File: src/rtl/count_bits_seq.sv
// count_bits_seq: sequential ones/zeros/leading-zero/trailing-zero counter
// scanning STEP bits per cycle, with a start/busy/done handshake.
module count_bits_seq #(
  parameter int DATA_WIDTH  = 16,
  parameter int STEP        = 4,
  parameter int COUNT_WIDTH = $clog2(DATA_WIDTH + 1)
) (
  input  logic                   clk,
  input  logic                   reset,
  input  logic                   start,
  input  logic [1:0]             mode,
  input  logic [DATA_WIDTH-1:0]  data,
  output logic                   busy,
  output logic                   done,
  output logic [COUNT_WIDTH-1:0] bit_count
);
  localparam int NCH = DATA_WIDTH / STEP;
  localparam int IW  = $clog2(NCH + 1);
  typedef enum logic [1:0] {IDLE, RUN, DONE} state_t;
  state_t                 state_q, state_d;
  logic [DATA_WIDTH-1:0]  temp_q, temp_d, shifted;
  logic [1:0]             mode_q, mode_d;
  logic [COUNT_WIDTH-1:0] count_q, count_d, bit_count_q, bit_count_d;
  logic [COUNT_WIDTH-1:0] pop, lz, tz, add;
  logic [IW-1:0]          idx_q, idx_d;
  logic [STEP-1:0]        lo, hi;
  logic                   lo_seen, hi_seen, last, fin;
  assign lo = temp_q[STEP-1:0];
  assign hi = temp_q[DATA_WIDTH-1 -: STEP];
  // Per-chunk counts; a chunk with no 1 yields STEP for both zero runs.
  always_comb begin
    pop     = '0;
    lz      = '0;
    tz      = '0;
    lo_seen = 1'b0;
    hi_seen = 1'b0;
    for (int i = 0; i < STEP; i++) begin
      pop     = pop + COUNT_WIDTH'(lo[i]);
      lo_seen = lo_seen | lo[i];
      tz      = tz + COUNT_WIDTH'(!lo_seen);
      hi_seen = hi_seen | hi[STEP-1-i];
      lz      = lz + COUNT_WIDTH'(!hi_seen);
    end
  end
  assign add     = mode_q == 2'b00 ? pop : mode_q == 2'b01 ? COUNT_WIDTH'(STEP) - pop :
                   mode_q[0] ? tz : lz;
  assign shifted = mode_q == 2'b10 ? temp_q << STEP : temp_q >> STEP;
  assign last    = idx_q == IW'(NCH - 1);
  assign fin     = last | (mode_q == 2'b00 && shifted == '0) |
                   (mode_q == 2'b10 && |hi) | (mode_q == 2'b11 && |lo);
  always_comb begin
    state_d     = state_q;
    temp_d      = temp_q;
    mode_d      = mode_q;
    count_d     = count_q;
    idx_d       = idx_q;
    bit_count_d = bit_count_q;
    case (state_q)
      RUN: begin
        temp_d  = shifted;
        count_d = count_q + add;
        idx_d   = idx_q + 1'b1;
        if (fin) begin
          state_d     = DONE;
          bit_count_d = count_q + add;
        end
      end
      default: begin
        if (start) begin
          state_d = RUN;
          temp_d  = data;
          mode_d  = mode;
          count_d = '0;
          idx_d   = '0;
        end else begin
          state_d = IDLE;
        end
      end
    endcase
  end
  always_ff @(posedge clk or negedge reset) begin
    if (!reset) begin
      state_q     <= IDLE;
      temp_q      <= '0;
      mode_q      <= '0;
      count_q     <= '0;
      idx_q       <= '0;
      bit_count_q <= '0;
    end else begin
      state_q     <= state_d;
      temp_q      <= temp_d;
      mode_q      <= mode_d;
      count_q     <= count_d;
      idx_q       <= idx_d;
      bit_count_q <= bit_count_d;
    end
  end
  assign busy      = state_q == RUN;
  assign done      = state_q == DONE;
  assign bit_count = bit_count_q;
endmodule
File: config.mk
export PLATFORM = ihp-sg13g2
export DESIGN_NAME = count_bits_seq
export DESIGN_NICKNAME = d
export VERILOG_FILES = /design/src/rtl/count_bits_seq.sv
export SDC_FILE = /design/constraint.sdc
export NUM_CORES = 1
export LEC_CHECK = 0
export BUFFER_PORTS_ARGS = -buffer_cell sg13g2_buf_2
export CORE_ASPECT_RATIO = 0.75
export CORE_MARGIN = 24
export CORE_UTILIZATION = 55
export DETAILED_ROUTE_END_ITERATION = 8
export GPL_ROUTABILITY_DRIVEN = 0
export PLACE_DENSITY = 0.78
export SLEW_MARGIN = 40
export SYNTH_ARGS = -nofsm -noshare
export SYNTH_HDL_FRONTEND = slang
export SYNTH_SLANG_ARGS = --single-unit
File: constraint.sdc
create_clock -name clk -period 2.6 [get_ports clk]
set_input_delay 0.78 -clock clk [delete_from_list [all_inputs] [get_ports clk]]
set_output_delay 0.78 -clock clk [all_outputs]
set_load 0.05 [all_outputs]
## After elaboration in Yosys (flattened, before gate mapping)

Cells that the tools add are included.

| storage, ports and cells | value |
|---|---|
| register bits after elaboration | 33 |
| word-level logic and storage cells | 66 |

| cells by class | value |
|---|---|
| add/subtract/negate cells | 12 |
| equality and inequality tests | 7 |
| multiplexer cells | 13 |
| bitwise gates (word level) | 10 |
| reductions and logical operators | 18 |

Operators by type and width:

| cell | number |
|---|---|
| $mux 16 | 3 |
| $mux 5 | 4 |
| $logic_not 16->1 | 1 |
| $add 3x1->4 | 3 |
| $add 2x1->3 | 3 |
| $or 1x1->1 | 9 |
| $logic_not 1->1 | 8 |
| $reduce_or 4->1 | 2 |
| $add 1x1->2 | 3 |
| $eq 2x2->1 const B | 3 |
| $mux 3 | 2 |
| $add 5x5->5 | 1 |
| $sub 3x4->5 const A | 1 |
| $eq 2x1->1 const B | 2 |
| $mux 2 | 2 |
| $mux 4 | 1 |
| $reduce_and 2->1 | 2 |
| $add 3x1->3 const B | 1 |
| $eq 3x2->1 const B | 1 |
| $logic_and 1x1->1 | 3 |
| $logic_not 2->1 | 1 |
| $ne 2x1->1 const B | 1 |
| $reduce_bool 2->1 | 1 |
| $mux 1 | 1 |
| $not 1->1 | 1 |

## Longest topological paths before layout

Gate-level depths: netlist (run 1).

| depth | value |
|---|---|
| word-level depth | 10 |
| gate-level depth with buffers | 9 |

## Least setup slack after synthesis (run 1)

No wires, ideal clock.

| timing path | value |
|---|---|
| path type | reg2out |
| from | register state_q[1] |
| to | output busy |
| arrival | 911 ps |
| data required time | 1,820 ps |
| path slack | 909 ps |
| cell stages (with the launch flop) | 6 |
| buffers on the path | 3 |
| cell sequence | dfrbpq_1 -> nand2b_1 -> buf_1 -> inv_1 -> buf_1 -> buf_1 |

| on the way | value |
|---|---|
| cells in the longest elaborated chain, start to end | 1 |

RTL lines:

| element | RTL line | RTL |
|---|---|---|
| start: declaration | 20 | `state_t state_q, state_d;` |
| start signal: assignment | 90 | `state_q <= state_d;` |
| $eq 2x1->1 | 98 | `assign busy = state_q == RUN;` |
| end: declaration | 13 | `output logic busy,` |

Every way passes these cells.

## Worst setup path in the final report (run 1)

| timing path | value |
|---|---|
| from | register mode_q[1] |
| to | register bit_count_q[3], in the netlist bit_count[3] |

| on the way | value |
|---|---|
| cells in the longest elaborated chain, start to end | 8 |
| elaborated cells between the ends (all ways) | 16 |
| classes of those cells | 1 x add/sub; 3 x eq/ne; 3 x mux; 3 x bitwise; 6 x reduce/logical |

RTL lines:

| element | RTL line | RTL |
|---|---|---|
| start: declaration | 22 | `logic [1:0] mode_q, mode_d;` |
| start signal: assignment | 92 | `mode_q <= mode_d;` |
| $eq 2x2->1 | 47, 50 |  |
| $mux 16 | 47 | `assign shifted = mode_q == 2'b10 ? temp_q << STEP : temp_q >> STEP;` |
| $logic_not 16->1 | 49 | `assign fin = last \| (mode_q == 2'b00 && shifted == '0) \|` |
| $logic_and 1x1->1 | 49 |  |
| $or 1x1->1 (2 in series) | 49 |  |
| $or 1x1->1 | 50 | `(mode_q == 2'b10 && \|hi) \| (mode_q == 2'b11 && \|lo);` |
| $reduce_and 2->1 (no source line) | n/a |  |
| end signal: assignment | 95 | `bit_count_q <= bit_count_d;` |
| end: declaration | 23 | `logic [COUNT_WIDTH-1:0] count_q, count_d, bit_count_q, bit_count_d;` |

Parallel ways exist; a longest one is shown, timed or not.
A chain may end at the register's enable or synchronous reset.

==> results of run 1 <==
-- per-stage QoR --
step	instances	total power, uW	setup WS [ns]
2_1_floorplan	233	2021	0.9091
3_5_place_dp	269	2223	0.9888
6_report	285	2494	0.9549
3_3_place_gp	269	2201	1.009
5_1_grt	285	2661	0.7849
4_1_cts	285	2493	0.9693
-- report_power, final --
part	internal, uW	switching (uW)	total, uW
sequential	997	117	1110
combinational	502	611	1110
clock	135	132	267
-- per-layer routing --
metal   vias to the layer above  track usage  part of all wire
Metal5                        -            0                 0
Metal4                        0            0             0.019
Metal2                      821       0.1396              0.49
Metal3                       32       0.1025              0.49
Metal1                      941            -                 -
-- Yosys cell counts --
library cell  number  area, um2
xnor2_1            7      101.6
nand2_1           18      130.6
nand4_1            2      21.77
or2_2              1      10.89
and4_1             1      14.52
a22oi_1            3      32.55
and2_1             1      9.072
nor2b_1           20      181.4
o21ai_1           29      263.1
a221oi_1           5      72.58
nand2b_1           4      36.29
nor2_1            11      79.83
nand3b_1           3      38.10
inv_1              7      38.10
and3_1             2      25.40
buf_4              2      29.03
buf_1              9      65.32
nor4_1             4      43.55
dfrbpq_1          33       1617
nand3_1            9      81.65
nor2_2             1      10.89
a21o_1             7      88.91
a21oi_1           19      172.4
nor3_1             6      54.43
buf_8              4      94.35
buf_2              2      18.14
mux2_2             1      19.96
xor2_1             3      43.55
or2_1              2      18.14
or4_1              2      29.03
mux2_1            15      272.2
-- critical path, cell delays in order, from the launching register on --
cell and delay, ns:
dfrbpq_1 0.21, buf_1 0.18, nand2b_1 0.21, nor2_1 0.12
a21o_1 0.14, a221oi_1 0.10, a221oi_1 0.30, xor2_1 0.17
mux2_1 0.11
-- state kept, by name (all words and copies together) (netlist names) --
signal,flops
state_q,2
mode_q,2
temp_q,16
idx_q,3
bit_count,5
count_q,5
-- cell usage in the layout (no fill, tap or decap) --
master    instances
a21o_1            7
a21oi_1          19
a221oi_1          5
a22oi_1           3
and2_1            1
and3_1            2
and4_1            1
buf_1            26
buf_2            27
buf_4             9
dfrbpq_1         33
inv_1            14
mux2_1           15
mux2_2            1
nand2_1          18
nand2b_1          4
nand3_1           9
nand3b_1          3
nand4_1           2
nor2_1           11
nor2_2            1
nor2b_1          20
nor3_1            6
nor4_1            4
o21ai_1          29
or2_1             2
or2_2             1
or4_1             2
xnor2_1           7
xor2_1            3
-- logic make-up (layout without fill, tap and decap cells) --
family	Yosys count	after routing
flip-flops	33	33
XOR/XNOR	10	10
buffers and inverters	24	76
AO/OA/AOI/OAI	63	63
AND/OR/NAND/NOR	87	87
multiplexers	16	16
-- final cells by class --
class | instances | area share
clock inverters | 7 | 0.009272
inverters | 7 | 0.009272
multi-input cells | 176 | 0.4508
clock buffers | 9 | 0.03179
repair buffers | 53 | 0.1055
flip-flops and latches | 33 | 0.3934
-- worst paths after layout --
path | endpoint | slack, ns | startpoint | cells past startpoint
max | bit_count[3]$_DFFE_PN0P_ | 0.95 | mode_q[1]$_DFFE_PN0P_ | 8
min | idx_q[1]$_DFFE_PN0P_ | 0.31 | idx_q[1]$_DFFE_PN0P_ | 1
max reg2reg | bit_count[3]$_DFFE_PN0P_ | 0.95 | mode_q[1]$_DFFE_PN0P_ | 8
min reg2reg | idx_q[1]$_DFFE_PN0P_ | 0.31 | idx_q[1]$_DFFE_PN0P_ | 1
max in group asynchronous | mode_q[0]$_DFFE_PN0P_ | 1.38 | reset | 3
min in group asynchronous | idx_q[1]$_DFFE_PN0P_ | 0.74 | reset | 1
==> results.toml, run 1 <==
[status]
status = "complete, no violations"

[clock_tree]
cts_root_buffer = "buf_4"
cts_setup_buffers = 0
clock_path_buffers = 2
hold_buffers = 0
cts.clk_slew.worst_paths_ns = 0.04
cts_sinks = 33
h-tree-depth = 3
cts_resized = 0
insertion_delay_ns = 0.24
numCtsBuffers = 9
cts_tree = "done"

[floorplan]
core_area_um2 = 6434
tap_cells = 0
pin_count = 28
row_count = 18
die_y_um = 119.2
dieWidth_um = 142.9
start_util = 0.5773
dieArea_um2 = 17030

[final_layout]
multi_input_area_um2 = 1853
final_util = 0.6387
layout.area.seq_um2 = 1617
drive_gt1_frac = 0.1368
antenna_cells = 0
nets = 301
design_area_um2 = 4110
fillCellCount = 316
areaGrowthSynthToFinish_pct = 10.65

[power_and_ir_drop]
ir_worst_vdd_v = 0.003976
powerDensity_nw_per_um2 = 607.0
cellLeakagePower_uw = 0.1694

[route]
drt-metal2-wl_um = 3401
wl_metal3_um = 3397
drcViolationCount = 0
vias = 1794
via_per_inst = 6.295
drt_iter0_markers = 121
wl_per_cell_um = 24.32
drtPass1Iterations = 4
wl_metal4_um = 131
routed_wl_um = 6930
detail-route-antenna-nets = 0

[global_route]
grt_max_degree = 9
grt_pass1_vias = 1830
overflow = 0
antenna_found_initial = 0
grt_pass1_wl_um = 11130
grtUsageTotal = 0.05958

[synth]
synth_cells = 233
synth_cell_types = 31
synth_comb_area_leader = "simple AND/OR/NAND/NOR gates"
synth_area_um2 = 3714
synth_nets = 254
ys_seq_elements = 33
seq_area_frac_synth = 0.4353
yosys_warnings = 1
synth_xor_area_frac = 0.03908
synth_compound_area_frac = 0.1695
synthMuxAreaShare = 0.07865
synthSimpleGateAreaFrac = 0.2115
synth.avg_cell_area_um2 = 15.94

[sta]
holdWs_ns = 0.3090
min_period_ns = 1.645
report.final.hold_viol_count = 0
tightest_slew_ns = 0.3419
drv_slew = 0
grt_setup_unrepaired = "no"
drv_fanout = 0
timing.final.crit_share = 0.6327
fmaxAchievable_mhz = 607.9
relSlewSlack = 0.8637
setup_viol = 0
fin_tns_setup_ns = 0
clock_skew_ns = 0.009014

[setup_path]
path_max_fanout = 8
required_ns = 2.71
cp-end-kind = "flip-flop"
crit_type = "reg2reg"
cp_data_arrival_time_ns = 1.76
worstSetupStartpointType = "flip-flop"

[placement]
placed_area_um2 = 3941
hpwl_um = 5376
numPortBuffers = 27

[hold_path]
hold_class = "reg2reg"

[run]
drv_cap = 0
Note: power is estimated with default switching activity, not from simulation.
==> run 2, diff against run 1 <==
==> constraint.sdc (replaced) <==
create_clock -name clk -period 1.6 [get_ports clk]
set_input_delay 0.48 -clock clk [delete_from_list [all_inputs] [get_ports clk]]
set_output_delay 0.48 -clock clk [all_outputs]
set_load 0.05 [all_outputs]
==> run 2 against run 1 <==
Maximum frequency rose by 12%. Largest power group is now combinational cells. Flip-flop and latch count stayed put. Sequential share of layout area fell by 0.48 points. Sequential power is 68% higher. Clock power rose by 58%. Hold slack gained 0.0010 ns. Global-route usage rose by 0.24 points. Critical path depth is 1 higher. Combinational power up 68%. Largest cell class unchanged. Register-to-register slack worse by 0.83 ns.
==> results.toml, run 2 (synthesized netlist as in run 1, its figures left out) <==
[status]
status = "complete, no violations"

[final_layout]
nets = 308
layout_commonest_cell = "buf_2"
final_util = 0.6495
regMostFlops = "temp_q"
fillCellCount = 337
areaGrowthSynthToFinish_pct = 12.51
layout_common_cells = "buf_2, o21ai_1, dfrbpq_1"
multi_input_area_um2 = 1853
drive_gt1_frac = 0.1678
layout.area.seq_um2 = 1624
antenna_cells = 0
largest_register_ff_count = 16

[clock_tree]
h-tree-depth = 3
hold_buffers = 0
insertion_delay_ns = 0.23
cts_sinks = 33
cts_tree = "done"
cts.clk_slew.worst_paths_ns = 0.04
cts_root_buffer = "buf_4"
numCtsBuffers = 9
clock_path_buffers = 2

[route]
wl_per_cell_um = 24.64
drtPass1Iterations = 4
wl_metal4_um = 221
drt_iter0_markers = 110
drt-metal2-wl_um = 3413
via_per_inst = 6.346
drcViolationCount = 0
wl_metal3_um = 3558
routed_wl_um = 7194
detail-route-antenna-nets = 0
vias = 1853

[power_and_ir_drop]
switching_power_uw = 1430
pwr-share-comb = 0.451
total_power_uw = 4149
clockPowerShare = 0.102
ir_worst_vdd_v = 0.005265
powerDensity_nw_per_um2 = 992.8
cellLeakagePower_uw = 0.1626
seqPwrFrac = 0.447
internal_power_uw = 2719
swShare = 0.3447

[global_route]
grtUsageTotal = 0.06197
grt_max_degree = 9
grt_pass1_vias = 1895
overflow = 0
grt_pass1_wl_um = 11530
antenna_found_initial = 0

[sta]
report.final.hold_viol_count = 0
holdWs_ns = 0.3100
fin_tns_setup_ns = 0
clock_skew_ns = 0.005192
fmaxAchievable_mhz = 679.6
drv_fanout = 0
timing.final.crit_share = 0.9197
drv_slew = 0
relSlewSlack = 0.8939
setup_viol = 0
min_period_ns = 1.471
tightest_slew_ns = 0.2659

[placement]
hpwl_um = 5636
numPortBuffers = 27

[setup_path]
path_cells = "buf_2, nand3b_1, a21oi_1, a21o_1, a221oi_1, buf_2, a221oi_1, xor2_1, mux2_1"
cp_data_arrival_time_ns = 1.58
path_max_fanout = 8
required_ns = 1.71
slowest_delay_ns = 0.24
cp_slowest_cell = "a221oi_1"
cp-end-kind = "flip-flop"
crit_type = "reg2reg"
worstSetupStartpointType = "flip-flop"

[floorplan]
dieWidth_um = 142.9
row_count = 18
start_util = 0.5773
pin_count = 28
core_area_um2 = 6434
dieArea_um2 = 17030
die_y_um = 119.2
tap_cells = 0

[hold_path]
hold_class = "reg2reg"

[run]
drv_cap = 0
## run 2: stage by stage
step | setup WS [ns] | std cells | area [um2]
CTS | 0.1001 | 290 | 4150
detailed placement | 0.1419 | 274 | 3981
global route | -0.006074 | 292 | 4179
finish | 0.1286 | 292 | 4179
floorplan | 0.2091 | 233 | 3714
global placement | 0.1655 | 274 | 3981
## run 2: area by class of cell
| cell class | count | area share |
|---|---|---|
| multi-input cells | 176 | 0.4433 |
| inverters | 7 | 0.009119 |
| repair buffers | 60 | 0.1185 |
| clock buffers | 9 | 0.03126 |
| clock inverters | 7 | 0.009119 |
| flip-flops and latches | 33 | 0.3886 |
## run 2: repair_timing
| action | 4_1_cts | 5_1_grt |
|---|---|---|
| setup endpoints to repair | 0 | 5 |
| endpoints found under the hold margin | 0 | 0 |
| gates resized for setup | 0 | 7 |
| setup buffers | 0 | 2 |
## run 2: worst paths after layout
check | depth (start not counted) | slack [ns] | startpoint | end
min in group asynchronous | 1 | 0.50 | reset | temp_q[10]$_DFFE_PN0P_
max | 9 | 0.13 | temp_q[0]$_DFFE_PN0P_ | bit_count[3]$_DFFE_PN0P_
max reg2reg | 9 | 0.13 | temp_q[0]$_DFFE_PN0P_ | bit_count[3]$_DFFE_PN0P_
min | 1 | 0.31 | idx_q[1]$_DFFE_PN0P_ | idx_q[1]$_DFFE_PN0P_
min reg2reg | 1 | 0.31 | idx_q[1]$_DFFE_PN0P_ | idx_q[1]$_DFFE_PN0P_
max in group asynchronous | 2 | 0.80 | reset | temp_q[4]$_DFFE_PN0P_
## run 2: critical path, delay by kind of cell (launching register included)
family                    cells  cell delay [ns]
AOI/OAI and AO/OA             4             0.56
muxes                         1             0.10
and+or+nand+nor               1             0.10
DFF                           1             0.23
buffers and inverters         2             0.20
xor gates and xnor gates      1             0.16
## run 2: metal layers
metal,track usage,part of all wire
Metal4,0,0.031
Metal2,0.1344,0.47
Metal3,0.1150,0.49
Metal5,0,0
## run 2: power groups by stage
stage	clock, uW	sequential (uW)	combinational [uW]
finish	423	1860	1870
global route	468	1890	2060
CTS	434	1840	1820
detailed placement	0	1860	1810
global placement	0	1850	1770
floorplan	0	1840	1450
==> run 3, diff against run 2 <==
--- a/config.mk
+++ b/config.mk
@@ -8,10 +8,10 @@
 export BUFFER_PORTS_ARGS = -buffer_cell sg13g2_buf_2
 export CORE_ASPECT_RATIO = 0.75
 export CORE_MARGIN = 24
-export CORE_UTILIZATION = 55
+export CORE_UTILIZATION = 50
 export DETAILED_ROUTE_END_ITERATION = 8
 export GPL_ROUTABILITY_DRIVEN = 0
-export PLACE_DENSITY = 0.78
+export PLACE_DENSITY = 0.71
 export SLEW_MARGIN = 40
 export SYNTH_ARGS = -nofsm -noshare
 export SYNTH_HDL_FRONTEND = slang
==> constraint.sdc (replaced) <==
create_clock -name clk -period 1.8 [get_ports clk]
set_input_delay 0.18 -clock clk [delete_from_list [all_inputs] [get_ports clk]]
set_output_delay 0.18 -clock clk [all_outputs]
set_load 0.05 [all_outputs]
==> run 3 against run 2 <==
Core utilization shrank 7.3 points. Critical path depth shrank 1. Count of clock-buffer cells in the layout is the same. Design area shrank 1.5%. Sequential power shrank 13%. Flip-flop and latch count is the same. Worst setup slack gained 0.13 ns. Routed wire length shrank 6.4%. Clock skew grew 0.00092 ns. Via count shrank 6.6%. Sequential share of layout area grew 0.42 points.
==> results.toml, run 3 (synthesized netlist as in run 1, its figures left out) <==
[route]
vias = 1731
wl_per_cell_um = 23.63
routed_wl_um = 6735
via_per_inst = 6.074
detail-route-antenna-nets = 0
drt_iter0_markers = 102
drtPass1Iterations = 4
drcViolationCount = 0

[floorplan]
row_count = 19
core_area_um2 = 7136
start_util = 0.5205
tap_cells = 0
dieWidth_um = 147.5
pin_count = 28
dieArea_um2 = 18090
die_y_um = 122.6

[clock_tree]
cts_resized = 0
cts_root_buffer = "buf_4"
h-tree-depth = 3
cts_tree = "done"
hold_buffers = 0
cts_setup_buffers = 0
numCtsBuffers = 9
cts_sinks = 33
cts.clk_slew.worst_paths_ns = 0.04
clock_path_buffers = 2
insertion_delay_ns = 0.23

[power_and_ir_drop]
cellLeakagePower_uw = 0.2056
ir_worst_vdd_v = 0.008000
total_power_uw = 3599
powerDensity_nw_per_um2 = 874.5

[sta]
report.final.hold_viol_count = 0
holdWs_ns = 0.1517
clock_skew_ns = 0.006111
timing.final.crit_share = 0.8586
relSlewSlack = 0.8926
finalWorstSetupSlack_ns = 0.2546
grt_setup_unrepaired = "no"
fin_tns_setup_ns = 0
drv_slew = 0
tightest_slew_ns = 0.2692
setup_viol = 0
min_period_ns = 1.545
fmaxAchievable_mhz = 647.1
drv_fanout = 0

[global_route]
antenna_found_initial = 0
grtUsageTotal = 0.05506
overflow = 0
grt_pass1_wl_um = 11420
grt_pass1_vias = 1915
grt_max_degree = 9

[setup_path]
r2r_cells = 8
cp_data_arrival_time_ns = 1.65
required_ns = 1.91
rrSetupSlack_ns = 0.25
cp-end-kind = "flip-flop"
path_max_fanout = 6
crit_type = "reg2reg"
r2r_start = "temp_q[3]$_DFFE_PN0P_"
worstSetupStartpointType = "flip-flop"
r2r-end = "bit_count[3]$_DFFE_PN0P_"

[final_layout]
regMostFlops = "temp_q"
largest_register_ff_count = 16
final_util = 0.5767
nets = 301
layout_commonest_cell = "dfrbpq_1"
antenna_cells = 0
fillCellCount = 402
drive_gt1_frac = 0.1474
layout_common_cells = "dfrbpq_1, buf_2, o21ai_1"
areaGrowthSynthToFinish_pct = 10.80

[hold_path]
whs_path_depth = 2
min_from = "mode[1]"
hold_class = "in2reg"
holdPathEnd = "mode_q[1]$_DFFE_PN0P_"

[placement]
hpwl_um = 5279
dp_slack_ns = 0.2751
numPortBuffers = 27

[run]
drv_cap = 0

[status]
status = "complete, no violations"
[run 3: cell types whose count changed in the layout (fill, tap and decap cells not counted)]
cell / previous run / this run
buf_1: 27 / 23
buf_2: 33 / 30
dfrbpq_2: 4 / 0
dfrbpq_1: 29 / 33
[run 3: where the power goes]
group / total [uW] / switching (uW) / internal [uW]
Clock: 376 / 181 / 194
Combinational: 1600 / 858 / 741
Sequential: 1620 / 183 / 1440
[run 3: worst max-delay path, cell delays in order, from the launching register on]
cell      delay (ns)
dfrbpq_1        0.22
buf_1           0.15
nor4_1          0.08
nor3_1          0.15
a221oi_1        0.13
nand3b_1        0.18
a221oi_1        0.26
xor2_1          0.16
mux2_1          0.10
[run 3: cell type report]
cell class | count | area, um2 | area share
Timing Repair Buffer | 53 | 439.1 | 0.1067
Sequential cell | 33 | 1617 | 0.3929
Inverter | 7 | 38.10 | 0.009259
Multi-Input combinational cell | 176 | 1853 | 0.4502
Clock inverter | 7 | 38.10 | 0.009259
Clock buffer | 9 | 130.6 | 0.03175
[run 3: metrics by stage]
stage | std cells | area (um2)
after floorplan | 233 | 3714
after global placement | 269 | 3946
after detailed placement | 269 | 3946
after CTS | 285 | 4115
after global routing | 285 | 4115
final | 285 | 4115
[run 3: routing by layer]
metal	up-vias	global-route usage	routed length [um]
Metal5	-	0	0
Metal4	0	0	51
Metal3	14	0.09502	3322
Metal2	775	0.1283	3361
Metal1	942	-	-
[run 3: worst max-delay path by stage]
stage	depth (start not counted)	end	startpoint	slack [ns]
after global placement	8	bit_count[3]$_DFFE_PN0P_	temp_q[3]$_DFFE_PN0P_	0.30
after floorplan	8	bit_count[3]$_DFFE_PN0P_	temp_q[3]$_DFFE_PN0P_	0.48
after CTS	8	bit_count[3]$_DFFE_PN0P_	temp_q[3]$_DFFE_PN0P_	0.25
after detailed placement	8	bit_count[3]$_DFFE_PN0P_	temp_q[3]$_DFFE_PN0P_	0.28
final	8	bit_count[3]$_DFFE_PN0P_	temp_q[3]$_DFFE_PN0P_	0.25
after global routing	8	bit_count[3]$_DFFE_PN0P_	temp_q[3]$_DFFE_PN0P_	0.08
